**config.mk**
```make
export PLATFORM = ihp-sg13g2
export DESIGN_NAME = traffic_phase_scheduler
export DESIGN_NICKNAME = d
export VERILOG_FILES = /design/src/rtl/traffic_phase_scheduler.sv
export SDC_FILE = /design/constraint.sdc
export NUM_CORES = 1
export LEC_CHECK = 0
export BUFFER_PORTS_ARGS = -buffer_cell sg13g2_buf_2
export CORE_MARGIN = 20
export CORE_UTILIZATION = 50
export CTS_BUF_LIST = sg13g2_buf_4 sg13g2_buf_8 sg13g2_buf_16
export CTS_CLUSTER_DIAMETER = 50
export DETAILED_ROUTE_END_ITERATION = 8
export GPL_TIMING_DRIVEN = 0
export PLACE_DENSITY = 0.84
export SLEW_MARGIN = 20
export SYNTH_ARGS = -nofsm -noshare
export SYNTH_HDL_FRONTEND = slang
export SYNTH_SLANG_ARGS = --single-unit
```
**constraint.sdc**
```tcl
create_clock -name clk -period 2.1 [get_ports clk]
set_input_delay 0.42 -clock clk [delete_from_list [all_inputs] [get_ports clk]]
set_output_delay 0.42 -clock clk [all_outputs]
set_load 0.05 [all_outputs]
```
**src/rtl/traffic_phase_scheduler.sv**
```systemverilog
// -----------------------------------------------------------------------------
// traffic_phase_scheduler
//
// Actuated phase scheduler for a two-road intersection. The main road rests in
// green; the side road is served only when a vehicle or pedestrian demand has
// been latched. An emergency preempt holds green on the main road or cuts a
// running side green short (yellow and all-red always complete).
//
// Ports:
//   clk           system clock, rising edge
//   reset         asynchronous, active-high reset
//   side_req      side-road vehicle sensor, sampled each cycle
//   ped_req       pedestrian button, sampled each cycle (pulse or level)
//   emerg         emergency preempt, level
//   main_road     main-road lamps {red,yellow,green}, one-hot
//   side_road     side-road lamps {red,yellow,green}, one-hot
//   walk          pedestrian walk lamp
//   side_pending  latched vehicle demand
//   ped_pending   latched pedestrian demand
//   phase         current state code
// -----------------------------------------------------------------------------
module traffic_phase_scheduler #(
  parameter int GREEN_MIN    = 8,
  parameter int YELLOW_T     = 3,
  parameter int ALLRED_T     = 2,
  parameter int SIDE_GREEN_T = 6,
  parameter int PED_WALK_T   = 4,
  parameter int CNT_W        = 8
) (
  input  logic       clk,
  input  logic       reset,
  input  logic       side_req,
  input  logic       ped_req,
  input  logic       emerg,
  output logic [2:0] main_road,
  output logic [2:0] side_road,
  output logic       walk,
  output logic       side_pending,
  output logic       ped_pending,
  output logic [2:0] phase
);

  typedef enum logic [2:0] {
    MAIN_GREEN  = 3'd0,
    MAIN_YELLOW = 3'd1,
    ALL_RED1    = 3'd2,
    SIDE_GREEN  = 3'd3,
    SIDE_YELLOW = 3'd4,
    ALL_RED2    = 3'd5
  } state_t;

  localparam logic [2:0] LAMP_RED = 3'b100;
  localparam logic [2:0] LAMP_YEL = 3'b010;
  localparam logic [2:0] LAMP_GRN = 3'b001;

  // Last timer value of each state: a state of duration T exits when timer==T-1.
  localparam logic [CNT_W-1:0] GREEN_LAST  = CNT_W'(GREEN_MIN - 1);
  localparam logic [CNT_W-1:0] YELLOW_LAST = CNT_W'(YELLOW_T - 1);
  localparam logic [CNT_W-1:0] ALLRED_LAST = CNT_W'(ALLRED_T - 1);
  localparam logic [CNT_W-1:0] SIDE_LAST   = CNT_W'(SIDE_GREEN_T - 1);
  localparam logic [CNT_W-1:0] WALK_LAST   = CNT_W'(PED_WALK_T - 1);

  state_t           state;
  state_t           state_nxt;
  logic [CNT_W-1:0] timer;
  logic             state_change;
  logic             side_green_entry;
  logic             sample_req;

  // Lamp pair {main, side} for a state; unused codes show all-red.
  function automatic logic [5:0] lamps_for(input state_t s);
    case (s)
      MAIN_GREEN:  lamps_for = {LAMP_GRN, LAMP_RED};
      MAIN_YELLOW: lamps_for = {LAMP_YEL, LAMP_RED};
      SIDE_GREEN:  lamps_for = {LAMP_RED, LAMP_GRN};
      SIDE_YELLOW: lamps_for = {LAMP_RED, LAMP_YEL};
      default:     lamps_for = {LAMP_RED, LAMP_RED};
    endcase
  endfunction

  always_comb begin
    // NOTE: default assignment first so every path drives state_nxt and no latch is inferred.
    state_nxt = MAIN_GREEN;
    case (state)
      MAIN_GREEN:
        state_nxt = (timer == GREEN_LAST && (side_pending || ped_pending) && !emerg)
                    ? MAIN_YELLOW : MAIN_GREEN;
      MAIN_YELLOW:
        state_nxt = (timer == YELLOW_LAST) ? ALL_RED1 : MAIN_YELLOW;
      ALL_RED1:
        // Preempt arriving during clearance returns to main green; demands stay latched.
        state_nxt = (timer != ALLRED_LAST) ? ALL_RED1 :
                    (emerg ? MAIN_GREEN : SIDE_GREEN);
      SIDE_GREEN:
        state_nxt = (emerg || timer == SIDE_LAST) ? SIDE_YELLOW : SIDE_GREEN;
      SIDE_YELLOW:
        state_nxt = (timer == YELLOW_LAST) ? ALL_RED2 : SIDE_YELLOW;
      ALL_RED2:
        state_nxt = (timer == ALLRED_LAST) ? MAIN_GREEN : ALL_RED2;
      default:
        state_nxt = MAIN_GREEN;
    endcase
  end

  assign state_change     = (state_nxt != state);
  assign side_green_entry = (state_nxt == SIDE_GREEN) && (state != SIDE_GREEN);
  // Requests arriving while the side road is already being served are dropped.
  assign sample_req       = (state != SIDE_GREEN);

  always_ff @(posedge clk or posedge reset) begin
    if (reset) begin
      state        <= MAIN_GREEN;
      timer        <= '0;
      main_road    <= LAMP_GRN;
      side_road    <= LAMP_RED;
      walk         <= 1'b0;
      side_pending <= 1'b0;
      ped_pending  <= 1'b0;
    end else begin
      // NOTE: non-blocking assignments so every register samples pre-edge values.
      state                  <= state_nxt;
      {main_road, side_road} <= lamps_for(state_nxt);

      // Main green saturates at its minimum so it can wait indefinitely for demand.
      if (state_change)
        timer <= '0;
      else if (!(state == MAIN_GREEN && timer == GREEN_LAST))
        timer <= timer + CNT_W'(1);

      // Clearing on side-green entry wins over a request in the same cycle.
      side_pending <= !side_green_entry && (side_pending || (sample_req && side_req));
      ped_pending  <= !side_green_entry && (ped_pending  || (sample_req && ped_req));

      // Walk is captured from the pedestrian demand at side-green entry and
      // lasts the first PED_WALK_T cycles; any exit from side green drops it.
      if (side_green_entry)
        walk <= ped_pending;
      else if (state_nxt != SIDE_GREEN || timer == WALK_LAST)
        walk <= 1'b0;
    end
  end

  assign phase = state;

endmodule
```
* After elaboration in Yosys (flattened, before gate mapping)
Cells that the tools add are included. Widths: inputs -> output; s select.
Word-level totals: memories kept 0, bits of input ports 5, word-level logic and storage cells 57, latch bits 0, memory bits (read-only) 0, bits in writable memories 0, flip-flop bits (word level) 20
Operators by class: $lt $le $gt $ge 0, divide/modulo/power cells 0, shift-type cells 0, eq/ne operators 18, mux-type cells 13, reduce and logical (&&, ||, !) cells 18, bitwise logic cells 0, $add $sub $neg 1, multiply operators 0
Operator list (count):
- $pmux 6 s4 | 1
- $pmux 3 s6 | 1
- $eq 8x2->1 const B | 2
- $eq 8x3->1 const B | 2
- $mux 8 | 2
- $eq 3x2->1 const B | 3
- $eq 3x3->1 const B | 3
- $add 8x1->8 const B | 1
- $eq 8x1->1 const B | 1
- $logic_and 1x1->1 | 8
- $ne 8x1->1 const B | 1
- $eq 3x1->1 const B | 2
- $logic_not 3->1 | 2
- $mux 2 | 3
- $mux 3 | 2
- $ne 3x2->1 const B | 2
- $logic_or 1x1->1 | 5
- $mux 1 | 4
- $ne 3x3->1 | 1
- $logic_not 1->1 | 2
- $ne 2x2->1 const B | 1
- $reduce_bool 2->1 | 1

* Longest topological paths before layout
Gate-level depths: netlist of run 1.
word-level depth 9, gate-level depth with buffers 7, mapped depth without buffers 6

* Worst setup path after synthesis of run 1
No wires, ideal clock.
kind register to register, from register state[1], in the netlist phase[1], to register timer[0], clock period less this slack 1.288 ns, data arrival time 1.158 ns, required time 1.970 ns, setup slack 0.812 ns, cell stages (with the launch flop) 7, buffers on the path 1, path through dfrbpq_1 > buf_1 > nor4_1 > nand3_1 > o21ai_1 > nand4_1 > o21ai_1
Between the ends: cells in the longest elaborated chain, start to end 4, elaborated cells on any way between the ends 11, classes of those cells 7 x eq/ne; 2 x mux; 2 x reduce/logical
RTL lines:
- start, declared | RTL line 63 | state_t state;
- start signal, assigned | RTL line 121 | state <= state_nxt;
- $eq 3x3->1 (tied with other cells) | RTL line 84 | case (state)
- $pmux 3 s6 | RTL line 84
- $ne 3x3->1 | RTL line 105 | assign state_change = (state_nxt != state);
- $ne 2x2->1 (no source line) or $mux 8 (tied branches)
- end signal, assigned | RTL line 128 | timer <= timer + CNT_W'(1);
- end, declared | RTL line 65 | logic [CNT_W-1:0] timer;
Parallel ways exist; a longest one is shown, timed or not. A chain may end at the register's enable or synchronous reset.

* Final worst setup path of run 1
from register timer[4], to register timer[1]
Between the ends: cells in the longest elaborated chain, start to end 7, elaborated cells on any way between the ends 19, classes of those cells 7 x eq/ne; 8 x mux; 4 x reduce/logical
RTL lines:
- $eq 8x3->1 | RTL line 86, 127
- $logic_and 1x1->1 (2 in a row) | RTL line 86 | state_nxt = (timer == GREEN_LAST && (side_pending || ped_pending) && !emerg)
- $mux 1 | RTL line 87 | ? MAIN_YELLOW : MAIN_GREEN;
- $pmux 3 s6 | RTL line 84
- $ne 3x3->1 | RTL line 105
- $ne 2x2->1 (no source line) or $mux 8 (tied branches)
Parallel ways exist; a longest one is shown, timed or not.

==> results of run 1 <==
-- registers in the layout, indices dropped and copies added (netlist names) --
| name | cells |
|---|---|
| side_road | 3 |
| timer | 8 |
| walk | 1 |
| main_road | 3 |
| side_pending | 1 |
| ped_pending | 1 |
| phase | 3 |
-- worst min-delay path by stage --
stage,start,end,slack (ns),cells past startpoint
after floorplan,timer[7],timer[7],0.33,2
final,side_pending,side_pending,0.30,2
after detailed placement,side_pending,side_pending,0.29,2
after CTS,side_pending,side_pending,0.30,2
after global routing,side_pending,side_pending,0.32,2
after global placement,walk,walk,0.28,2
-- metrics by stage --
| step | utilization (%) | cells |
|---|---|---|
| 3_5_place_dp | 58.6 | 155 |
| 5_1_grt | 60.5 | 160 |
| 4_1_cts | 60.5 | 160 |
| 6_report | 60.5 | 160 |
| 3_3_place_gp | 56.9 | 146 |
| 2_1_floorplan | - | 130 |
-- power groups by stage --
stage / Combinational, W / Sequential (W) / Clock, W
global placement: 0.000560 / 0.000716 / 0
detailed placement: 0.000615 / 0.000707 / 0
global route: 0.000670 / 0.000710 / 0.000182
CTS: 0.000618 / 0.000701 / 0.000169
finish: 0.000622 / 0.000702 / 0.000165
floorplan: 0.000383 / 0.000778 / 0
-- area by class of cell --
cell class	count	area (um^2)	area share, %
clock buffers	5	72.6	3.11
inverters	12	70.8	3.03
plain buffers	4	45.4	1.94
multi-input cells	94	956	40.9
flip-flops and latches	20	980	42.0
repair buffers	25	210	9.01
-- worst max-delay path: stages (launching register included) --
cell and delay [ns]:
dfrbpq_1 0.22, or4_1 0.30, nor4_1 0.24, a22oi_1 0.24, and4_1 0.16, mux2_2 0.13
-- cell usage in the layout, fill, tap and decap left out, types with 6 or more instances in the layout --
cell,instances
nand4_1,7
and2_1,7
nand2b_1,6
buf_1,10
buf_2,17
nand2_1,9
buf_4,7
dfrbpq_1,20
a21oi_1,13
inv_1,11
nor2_1,10
-- logic make-up (layout without fill, tap and decap cells) --
logic type / count (synthesis) / count (layout) / synth area share (%)
xor+xnor: 4 / 4 / 2.83
simple gates: 65 / 65 / 31.3
mux: 1 / 1 / 0.973
flops: 20 / 20 / 47.7
compound gates: 24 / 24 / 11.5
buf+inv: 16 / 46 / 5.66
-- routing by layer --
layer   GRT usage (%)  wire [um]
Metal3           6.90       1470
Metal2           14.3       2070
Metal4          0.228        233
Metal5              0          0
==> metrics.md, run 1 <==
| Metric | Value |
|---|---|
| NetSw | `0.000499 W` |
| Fin. Hold Viols | `0` |
| Final setup TNS | `0 ns` |
| CP Data Arrival Time | `1.48 ns` |
| Crit path to | `timer[1]` |
| Design area | `2340 um^2` |
| Total Routed Length | `3770 um` |
| Initial drt markers | `101` |
| Min-Delay Path Class | `reg2reg` |
| First-pass GRT wire length | `6050 um` |
| Req. time, crit path | `2.16 ns` |
| TritonCTS clock tree | `built` |
| Final Setup Violations | `0` |
| Post_cts resized | `0` |
| H-Tree Level Count | `2` |
| Starting Density | `53.1%` |
| Clk slew on worst S/H paths | `0.04 ns` |
| RR Endpoint | `timer[1]` |
| Hold Slack | `0.302 ns` |
| Routed vias | `1020` |
| Post-DR vias/cell | `6.38` |
| CTS Buf Count | `5` |
| Post-synth top cells | `20 x dfrbpq_1, 13 x a21oi_1, 11 x inv_1, 10 x nor2_1, 9 x nand2_1` |
| Comb pwr share | `41.8%` |
| Max-slew headroom | `87.5%` |
| Largest fanout on the critical path | `7` |
| Critical path launch point type | `flip-flop` |
| Power density over cell area | `638 nW/um^2` |
| Min Tclk post-route | `1.42 ns` |
| P_int | `0.000990 W` |
| Gr usage total | `5.10%` |
| Flop pwr share | `47.1%` |
| Worst slew pin tran | `0.314 ns` |
| Ys Warns | `1` |
| Ratio of cells with drive above 1 in the final layout | `19.4%` |
| Final ANT Viol Nets | `0` |
| Fillers | `217` |
| CP Class | `reg2reg` |
| Maximum clock path buffer count | `2` |
| CTS root buffer | `buf_4` |
| Final antenna diode count | `0` |
| Die area | `10800 um^2` |
| Antenna violations before repair | `0` |
| Tap cells | `0` |
| Final WS setup | `0.684 ns` |
| Status | `complete, no violations` |
| Synth Flop Type | `dfrbpq_1` |
| Grt ovf | `0` |
| Synth Cell Area | `2050 um^2` |
| Clk pwr share | `11.1%` |
| Clock sink count | `20` |
| Max-fanout violation count | `0` |
| Crit end category | `flip-flop` |
| Cell variety after synth | `33` |
| Sequential area share after synthesis | `47.7%` |
| Slew Limit Fails | `0` |
| Hold Buf Count CTS | `0` |
| # DRC | `0` |
| Top post-synthesis cells by area | `dfrbpq_1 48%, a21oi_1 5.7%, nand4_1 3.7%, nor2_1 3.5%, nand2_1 3.2%` |
| First-pass DRT Iterations | `4` |
| Fmax | `0.706 GHz` |
| Most numerous cell in the Yosys netlist | `dfrbpq_1` |
| PortBufs | `16` |
| Worst Setup Slack post-DPL | `0.723 ns` |
| I/O pins | `17` |
| Power after layout | `0.00149 W` |
| Core area | `3860 um^2` |
| Cell count after synthesis | `130` |
| Synth area leader | `dfrbpq_1` |
| Area growth syn-to-layout | `13.8%` |
| Final GP Congestion | `0.480` |
| Final period util | `67.4%` |
| # rows | `16` |
| Vias in the first global route | `998` |
| Largest net degree at the start of global routing | `9` |
| R2R Path Start | `timer[4]` |
| Switching part of the total | `33.5%` |
| Worst-Skew Late Latency | `0.19 ns` |
| CP startpoint | `timer[4]` |
| Max Cap Violations | `0` |
| Share of Yosys cell area claimed by the top area cell type | `47.7%` |
| Area of placed instances | `2260 um^2` |
| Synthesized area per cell | `15.8 um^2` |
| Setup slack, reg-to-reg | `0.68 ns` |
| Fin Clk Skew | `0.00629 ns` |
| #FFs+latches synth | `20` |
| Lkg Pwr | `105 nW` |
| Post-DR wirelength/cell | `23.5 um` |
| Worst VDD drop | `5210 uV` |
| Die extent in x | `104 um` |
| Die Ht | `104 um` |
| HPWL after detailed placement | `3010 um` |
| Nets | `167` |
| Unrepaired setup endpoints after global routing | `no` |
| Post-CTS Setup Inserts | `0` |
| Syn nets | `135` |
| Reg2Reg Depth | `5` |
Note: power is estimated with default switching activity, not from simulation.
==> inputs of run 2 (changes only) <==
==> constraint.sdc (replaced) <==
create_clock -name clk -period 1.48 [get_ports clk]
set_input_delay 0.296 -clock clk [delete_from_list [all_inputs] [get_ports clk]]
set_output_delay 0.296 -clock clk [all_outputs]
set_load 0.05 [all_outputs]
==> run 2 against run 1 <==
- setup slack worse by 0.61 ns
- register-to-register slack worse by 0.61 ns
- first-iteration DRC count is 2.0% higher
- final area rose by 1.3%
- sequential power is 42% higher
- utilization is 0.80 points higher
==> metrics.md, run 2 (same netlist as run 1, synthesis figures left out) <==
| Metric | Value |
|---|---|
| Largest net degree at the start of global routing | `9 (unchanged)` |
| Grt ovf | `0 (unchanged)` |
| PortBufs | `16 (unchanged)` |
| H-Tree Level Count | `2 (unchanged)` |
| Crit path cell chain | `buf_4, buf_1, nand2b_2, nor3_2, o21ai_1, and4_1, mux2_2` |
| Final antenna diode count | `0 (unchanged)` |
| Routed vias | `1029 (+0.88%)` |
| Total Routed Length | `3860 um (+2.5%)` |
| Buf/Inv on CP | `2 (+2)` |
| Crit path to | `timer[1]` |
| HPWL after detailed placement | `3010 um (unchanged)` |
| Clk slew on worst S/H paths | `0.04 ns (about the same)` |
| Flop pwr share | `46.9% (-0.2 points)` |
| RR Endpoint | `timer[1]` |
| Ratio of cells with drive above 1 in the final layout | `21.0% (+1.6 points)` |
| Antenna violations before repair | `0 (unchanged)` |
| Req. time, crit path | `1.55 ns (-0.61 ns)` |
| CTS root buffer | `buf_4` |
| Die area | `10800 um^2 (unchanged)` |
| Crit end category | `flip-flop` |
| Slew Limit Fails | `0 (unchanged)` |
| First-pass GRT wire length | `6050 um (unchanged)` |
| Reg2Reg Depth | `7 (+2)` |
| Design area | `2370 um^2 (+1.3%)` |
| Worst-Skew Late Latency | `0.19 ns (about the same)` |
| P_int | `0.00141 W (+42%)` |
| R2R Path Start | `timer[1]` |
| Max-fanout violation count | `0 (unchanged)` |
| NetSw | `0.000713 W (+43%)` |
| Comb pwr share | `42.1% (+0.3 points)` |
| Worst slew pin tran | `0.343 ns (+0.0290 ns)` |
| Post-DR wirelength/cell | `23.8 um (+1.2%)` |
| # DRC | `0 (unchanged)` |
| Status | `complete, no violations` |
| TritonCTS clock tree | `built` |
| Fmax | `0.712 GHz (+0.85%)` |
| Min-Delay Path Class | `in2reg` |
| CP Depth | `7 (+2)` |
| Power density over cell area | `898 nW/um^2 (+41%)` |
| Setup slack, reg-to-reg | `0.08 ns (-0.61 ns)` |
| Worst VDD drop | `7480 uV (+44%)` |
| Commonest non-fill, non-tap cell in the layout | `dfrbpq_1` |
| Power after layout | `0.00212 W (+43%)` |
| Commonest non-fill, non-tap cells in the layout | `20 x dfrbpq_1, 17 x buf_2, 13 x a21oi_1, 11 x buf_1, 11 x inv_1` |
| CP Class | `reg2reg` |
| First-pass DRT Iterations | `4 (unchanged)` |
| Final period util | `94.9% (+27 points)` |
| Largest register by flop count | `timer` |
| Family with the most delay on the worst path | `simple AND/OR/NAND/NOR gates` |
| CP max stage delay | `0.30 ns (about the same)` |
| Final GP Congestion | `0.480 (unchanged)` |
| Core area | `3860 um^2 (unchanged)` |
| Nets | `169 (+1.2%)` |
| Clock sink count | `20 (unchanged)` |
| Clk pwr share | `11.1% (about the same)` |
| Final ANT Viol Nets | `0 (unchanged)` |
| Post-DR vias/cell | `6.35 (-0.36%)` |
| Die Ht | `104 um (unchanged)` |
| Gr usage total | `5.10% (unchanged)` |
| Min Tclk post-route | `1.40 ns (-0.0120 ns)` |
| Fin Clk Skew | `0.00609 ns (-0.000193 ns)` |
| I/O pins | `17 (unchanged)` |
| Max Cap Violations | `0 (unchanged)` |
| Hold Buf Count CTS | `0 (unchanged)` |
| Starting Density | `53.1% (unchanged)` |
| Slowest CP cell | `o21ai_1` |
| CTS Buf Count | `5 (unchanged)` |
| Final setup TNS | `0 ns (unchanged)` |
| Vias in the first global route | `998 (unchanged)` |
| Die extent in x | `104 um (unchanged)` |
| Lkg Pwr | `103 nW (-1.3%)` |
| Max FFs per register | `8 (unchanged)` |
| Area growth syn-to-layout | `15.3%` |
| Critical path launch point type | `flip-flop` |
| Initial drt markers | `103 (+2.0%)` |
| Switching part of the total | `33.6% (+0.11 points)` |
| CP Data Arrival Time | `1.47 ns (about the same)` |
| Tap cells | `0 (unchanged)` |
| # rows | `16 (unchanged)` |
| Final Setup Violations | `0 (unchanged)` |
| Fin. Hold Viols | `0 (unchanged)` |
| Area of placed instances | `2260 um^2 (unchanged)` |
| Fillers | `215 (-0.92%)` |
| CP startpoint | `timer[1]` |
| Max-slew headroom | `86.3% (-1.2 points)` |
| Largest fanout on the critical path | `8 (+1)` |
| Final Util | `61.3% (+0.80 points)` |
| Maximum clock path buffer count | `2 (unchanged)` |
## run 2: worst reg2reg max path, stage by stage, from the launching register on
cell      delay (ns)
dfrbpq_1        0.18
buf_4           0.09
buf_1           0.16
nand2b_2        0.15
nor3_2          0.06
o21ai_1         0.30
and4_1          0.24
mux2_2          0.12
## run 2: metrics by stage
stage | cells | setup slack, ns | hold slack [ns]
finish | 162 | 0.0757 | 0.290
global route | 162 | -0.00764 | 0.290
CTS | 160 | 0.0850 | 0.287
detailed placement | 155 | 0.103 | 0.292
floorplan | 130 | 0.192 | 0.326
global placement | 146 | 0.116 | 0.281
## run 2: worst min path at each step
stage / from / endpoint / slack [ns] / depth (start not counted)
finish: side_req / side_pending / 0.29 / 3
floorplan: timer[7] / timer[7] / 0.33 / 2
detailed placement: side_pending / side_pending / 0.29 / 2
global placement: walk / walk / 0.28 / 2
CTS: side_req / side_pending / 0.29 / 3
global route: side_req / side_pending / 0.29 / 3
## run 2: cell type report
cell class                 count  area, um^2  area share, %
clock buffer                   5        72.6           3.07
multi-input combinational     94         965           40.8
buffer                         4        45.4           1.92
inverter                      12        70.8           2.99
sequential                    20         980           41.4
timing repair buffer          27         232           9.82
## run 2: timing repair
item	CTS	global route
setup buffers	0	2
gates resized for setup	0	2
setup endpoints to repair	0	3
hold endpoints to repair	0	0
## run 2: power groups by stage
| stage | sequential, W | combinational [W] | clock (W) |
|---|---|---|---|
| after floorplan | 0.00110 | 0.000543 | 0 |
| after global placement | 0.00102 | 0.000795 | 0 |
| after detailed placement | 0.00100 | 0.000873 | 0 |
| after CTS | 0.000995 | 0.000877 | 0.000240 |
| after global routing | 0.00101 | 0.000962 | 0.000258 |
| final | 0.000995 | 0.000893 | 0.000235 |
## run 2: per-layer routing
metal | track usage, % | wire length (um) | vias to the layer above
Metal1 | - | - | 536
Metal2 | 14.3 | 2130 | 447
Metal3 | 6.90 | 1470 | 44
Metal4 | 0.228 | 247 | 2
Metal5 | 0 | 13 | -
==> inputs of run 3 (changes only) <==
--- a/config.mk
+++ b/config.mk
@@ -13,7 +13,9 @@
 export DETAILED_ROUTE_END_ITERATION = 8
 export GPL_TIMING_DRIVEN = 0
 export PLACE_DENSITY = 0.84
+export SETUP_SLACK_MARGIN = 0.1
 export SLEW_MARGIN = 20
 export SYNTH_ARGS = -nofsm -noshare
 export SYNTH_HDL_FRONTEND = slang
 export SYNTH_SLANG_ARGS = --single-unit
+export TNS_END_PERCENT = 5
==> run 3 against run 2 <==
- clock power about the same
- global-route usage up 0.097 points
- utilization rose by 3.1 points
- register-to-register slack better by 0.03 ns
- die area is the same
- combinational power is 9.9% higher
- first-iteration DRC count up 13%
- fmax up 1.9%
- critical path depth shrank 2
- cell count increased by 8.6%
- via count rose by 11%
- sequential power is essentially flat
==> metrics.md, run 3 (same netlist as run 1, synthesis figures left out) <==
| Metric | Value |
|---|---|
| Status | `complete, no violations` |
| Core area | `3860 um^2 (unchanged)` |
| TritonCTS clock tree | `built` |
| Maximum clock path buffer count | `2 (unchanged)` |
| I/O pins | `17 (unchanged)` |
| Ratio of cells with drive above 1 in the final layout | `22.2% (+1.2 points)` |
| Post-DR vias/cell | `6.47 (+1.8%)` |
| Final setup TNS | `0 ns (unchanged)` |
| Die area | `10800 um^2 (unchanged)` |
| First-pass DRT Iterations | `4 (unchanged)` |
| Final WS setup | `0.102 ns (+0.0261 ns)` |
| # DRC | `0 (unchanged)` |
| HPWL after detailed placement | `3010 um (unchanged)` |
| Initial drt markers | `116 (+13%)` |
| Total Routed Length | `4220 um (+9.4%)` |
| Fmax | `0.726 GHz (+1.9%)` |
| Final std cells w/o fill | `176 (+8.6%)` |
| Min Tclk post-route | `1.38 ns (-0.0261 ns)` |
| Max FFs per register | `8 (unchanged)` |
| Final GP Congestion | `0.480 (unchanged)` |
| Req. time, crit path | `1.55 ns (about the same)` |
| First-pass GRT wire length | `6160 um (+1.9%)` |
| Final Setup Violations | `0 (unchanged)` |
| Hold Slack | `0.291 ns (+0.00128 ns)` |
| Final antenna diode count | `0 (unchanged)` |
| Final ANT Viol Nets | `0 (unchanged)` |
| Max Cap Violations | `0 (unchanged)` |
| CP Data Arrival Time | `1.44 ns (-0.03 ns)` |
| Slew Limit Fails | `0 (unchanged)` |
| CTS Buf Count | `5 (unchanged)` |
| Commonest non-fill, non-tap cells in the layout | `22 x buf_1, 20 x buf_2, 19 x dfrbpq_1, 13 x a21oi_1, 11 x inv_1` |
| Area of placed instances | `2260 um^2 (unchanged)` |
| Worst-Skew Late Latency | `0.19 ns (about the same)` |
| CTS root buffer | `buf_4` |
| Design area | `2490 um^2 (+5.1%)` |
| # rows | `16 (unchanged)` |
| Slowest CP cell | `nor4_2` |
| Final period util | `93.1% (-1.8 points)` |
| Clk slew on worst S/H paths | `0.04 ns (about the same)` |
| Gr usage total | `5.20% (+0.097 points)` |
| Grt ovf | `0 (unchanged)` |
| Commonest non-fill, non-tap cell in the layout | `buf_1` |
| Largest register by flop count | `timer` |
| Fin Clk Skew | `0.00582 ns (-0.000271 ns)` |
| Placed Cells incl. Taps | `155 (unchanged)` |
| Post-DR wirelength/cell | `24.0 um (+0.70%)` |
| Largest fanout on the critical path | `6 (-2)` |
| CP Class | `reg2reg` |
| Min-Delay Path Class | `in2reg` |
| Worst Setup Slack post-DPL | `0.103 ns (unchanged)` |
| Max-fanout violation count | `0 (unchanged)` |
| Power density over cell area | `892 nW/um^2 (-0.58%)` |
| Clock sink count | `20 (unchanged)` |
| Unrepaired setup endpoints after global routing | `no` |
| Area growth syn-to-layout | `21.1%` |
| Nets | `183 (+8.3%)` |
| Die extent in x | `104 um (unchanged)` |
| Crit path cell chain | `nor4_2, nand4_1, a22oi_1, and3_2, mux2_2` |
| Worst slew pin tran | `0.269 ns (-0.0737 ns)` |
| Critical path launch point type | `flip-flop` |
| H-Tree Level Count | `2 (unchanged)` |
| CP max stage delay | `0.28 ns (-0.02 ns)` |
| Vias in the first global route | `1014 (+1.6%)` |
| Starting Density | `53.1% (unchanged)` |
| Routed vias | `1138 (+11%)` |
| Largest net degree at the start of global routing | `9 (unchanged)` |
| Lkg Pwr | `101 nW (-2.8%)` |
| Crit end category | `flip-flop` |
| Die Ht | `104 um (unchanged)` |
| Tap cells | `0 (unchanged)` |
| Antenna violations before repair | `0 (unchanged)` |
| Max-slew headroom | `89.3% (+2.9 points)` |
| Fin. Hold Viols | `0 (unchanged)` |
| Worst VDD drop | `6710 uV (-10%)` |
| PortBufs | `16 (unchanged)` |
-- run 3: final timing paths --
| kind | end | depth (start not counted) | slack [ns] | start |
|---|---|---|---|---|
| max in group asynchronous | main_road[2] | 3 | 0.82 | reset |
| worst min-delay path | side_pending | 3 | 0.29 | side_req |
| min in group asynchronous | walk | 3 | 0.49 | reset |
| worst max register to register | timer[1] | 5 | 0.10 | timer[7] |
| worst max-delay path | timer[1] | 5 | 0.10 | timer[7] |
| worst min register to register | side_pending | 2 | 0.30 | side_pending |
-- run 3: per-layer routing --
metal   part of all wire, %  wire length [um]  vias to the layer above  global-route usage, %
Metal1                    -                 -                      568                      -
Metal2                   53              2250                      498                   14.6
Metal3                   38              1590                       70                   6.93
Metal4                  9.0               381                        2                  0.364
Metal5                0.024                 1                        -                      0
-- run 3: cell type report --
type | instances | area [um^2]
plain buffers | 4 | 45.4
clock buffers | 5 | 72.6
fillers | 191 | 1380
inverters | 12 | 70.8
multi-input cells | 94 | 976
flip-flops and latches | 20 | 982
repair buffers | 41 | 339
-- run 3: repair_timing --
item                       in CTS  in global routing
hold endpoints to repair        0                  0
setup buffers                   2                 14
resized for setup               0                  6
setup endpoints to repair       3                 11
hold buffers                    0                  0
pin swaps                       2                  9
-- run 3: power by group --
part           internal [W]  switching [W]
registers          0.000943      0.0000587
logic              0.000396       0.000585
clock network      0.000124       0.000111
-- run 3: through the flow --
stage	power, W	utilization (%)
after detailed placement	0.00188	58.6
after global routing	0.00232	64.4
after floorplan	0.00165	-
final	0.00222	64.4
after CTS	0.00211	60.9
after global placement	0.00181	56.9
-- run 3: worst max-delay path: cells and delay by family, from the launching register on --
family,cells,cell delay (ns)
simple gates,3,0.70
flops,1,0.21
mux,1,0.19
compound gates,1,0.16
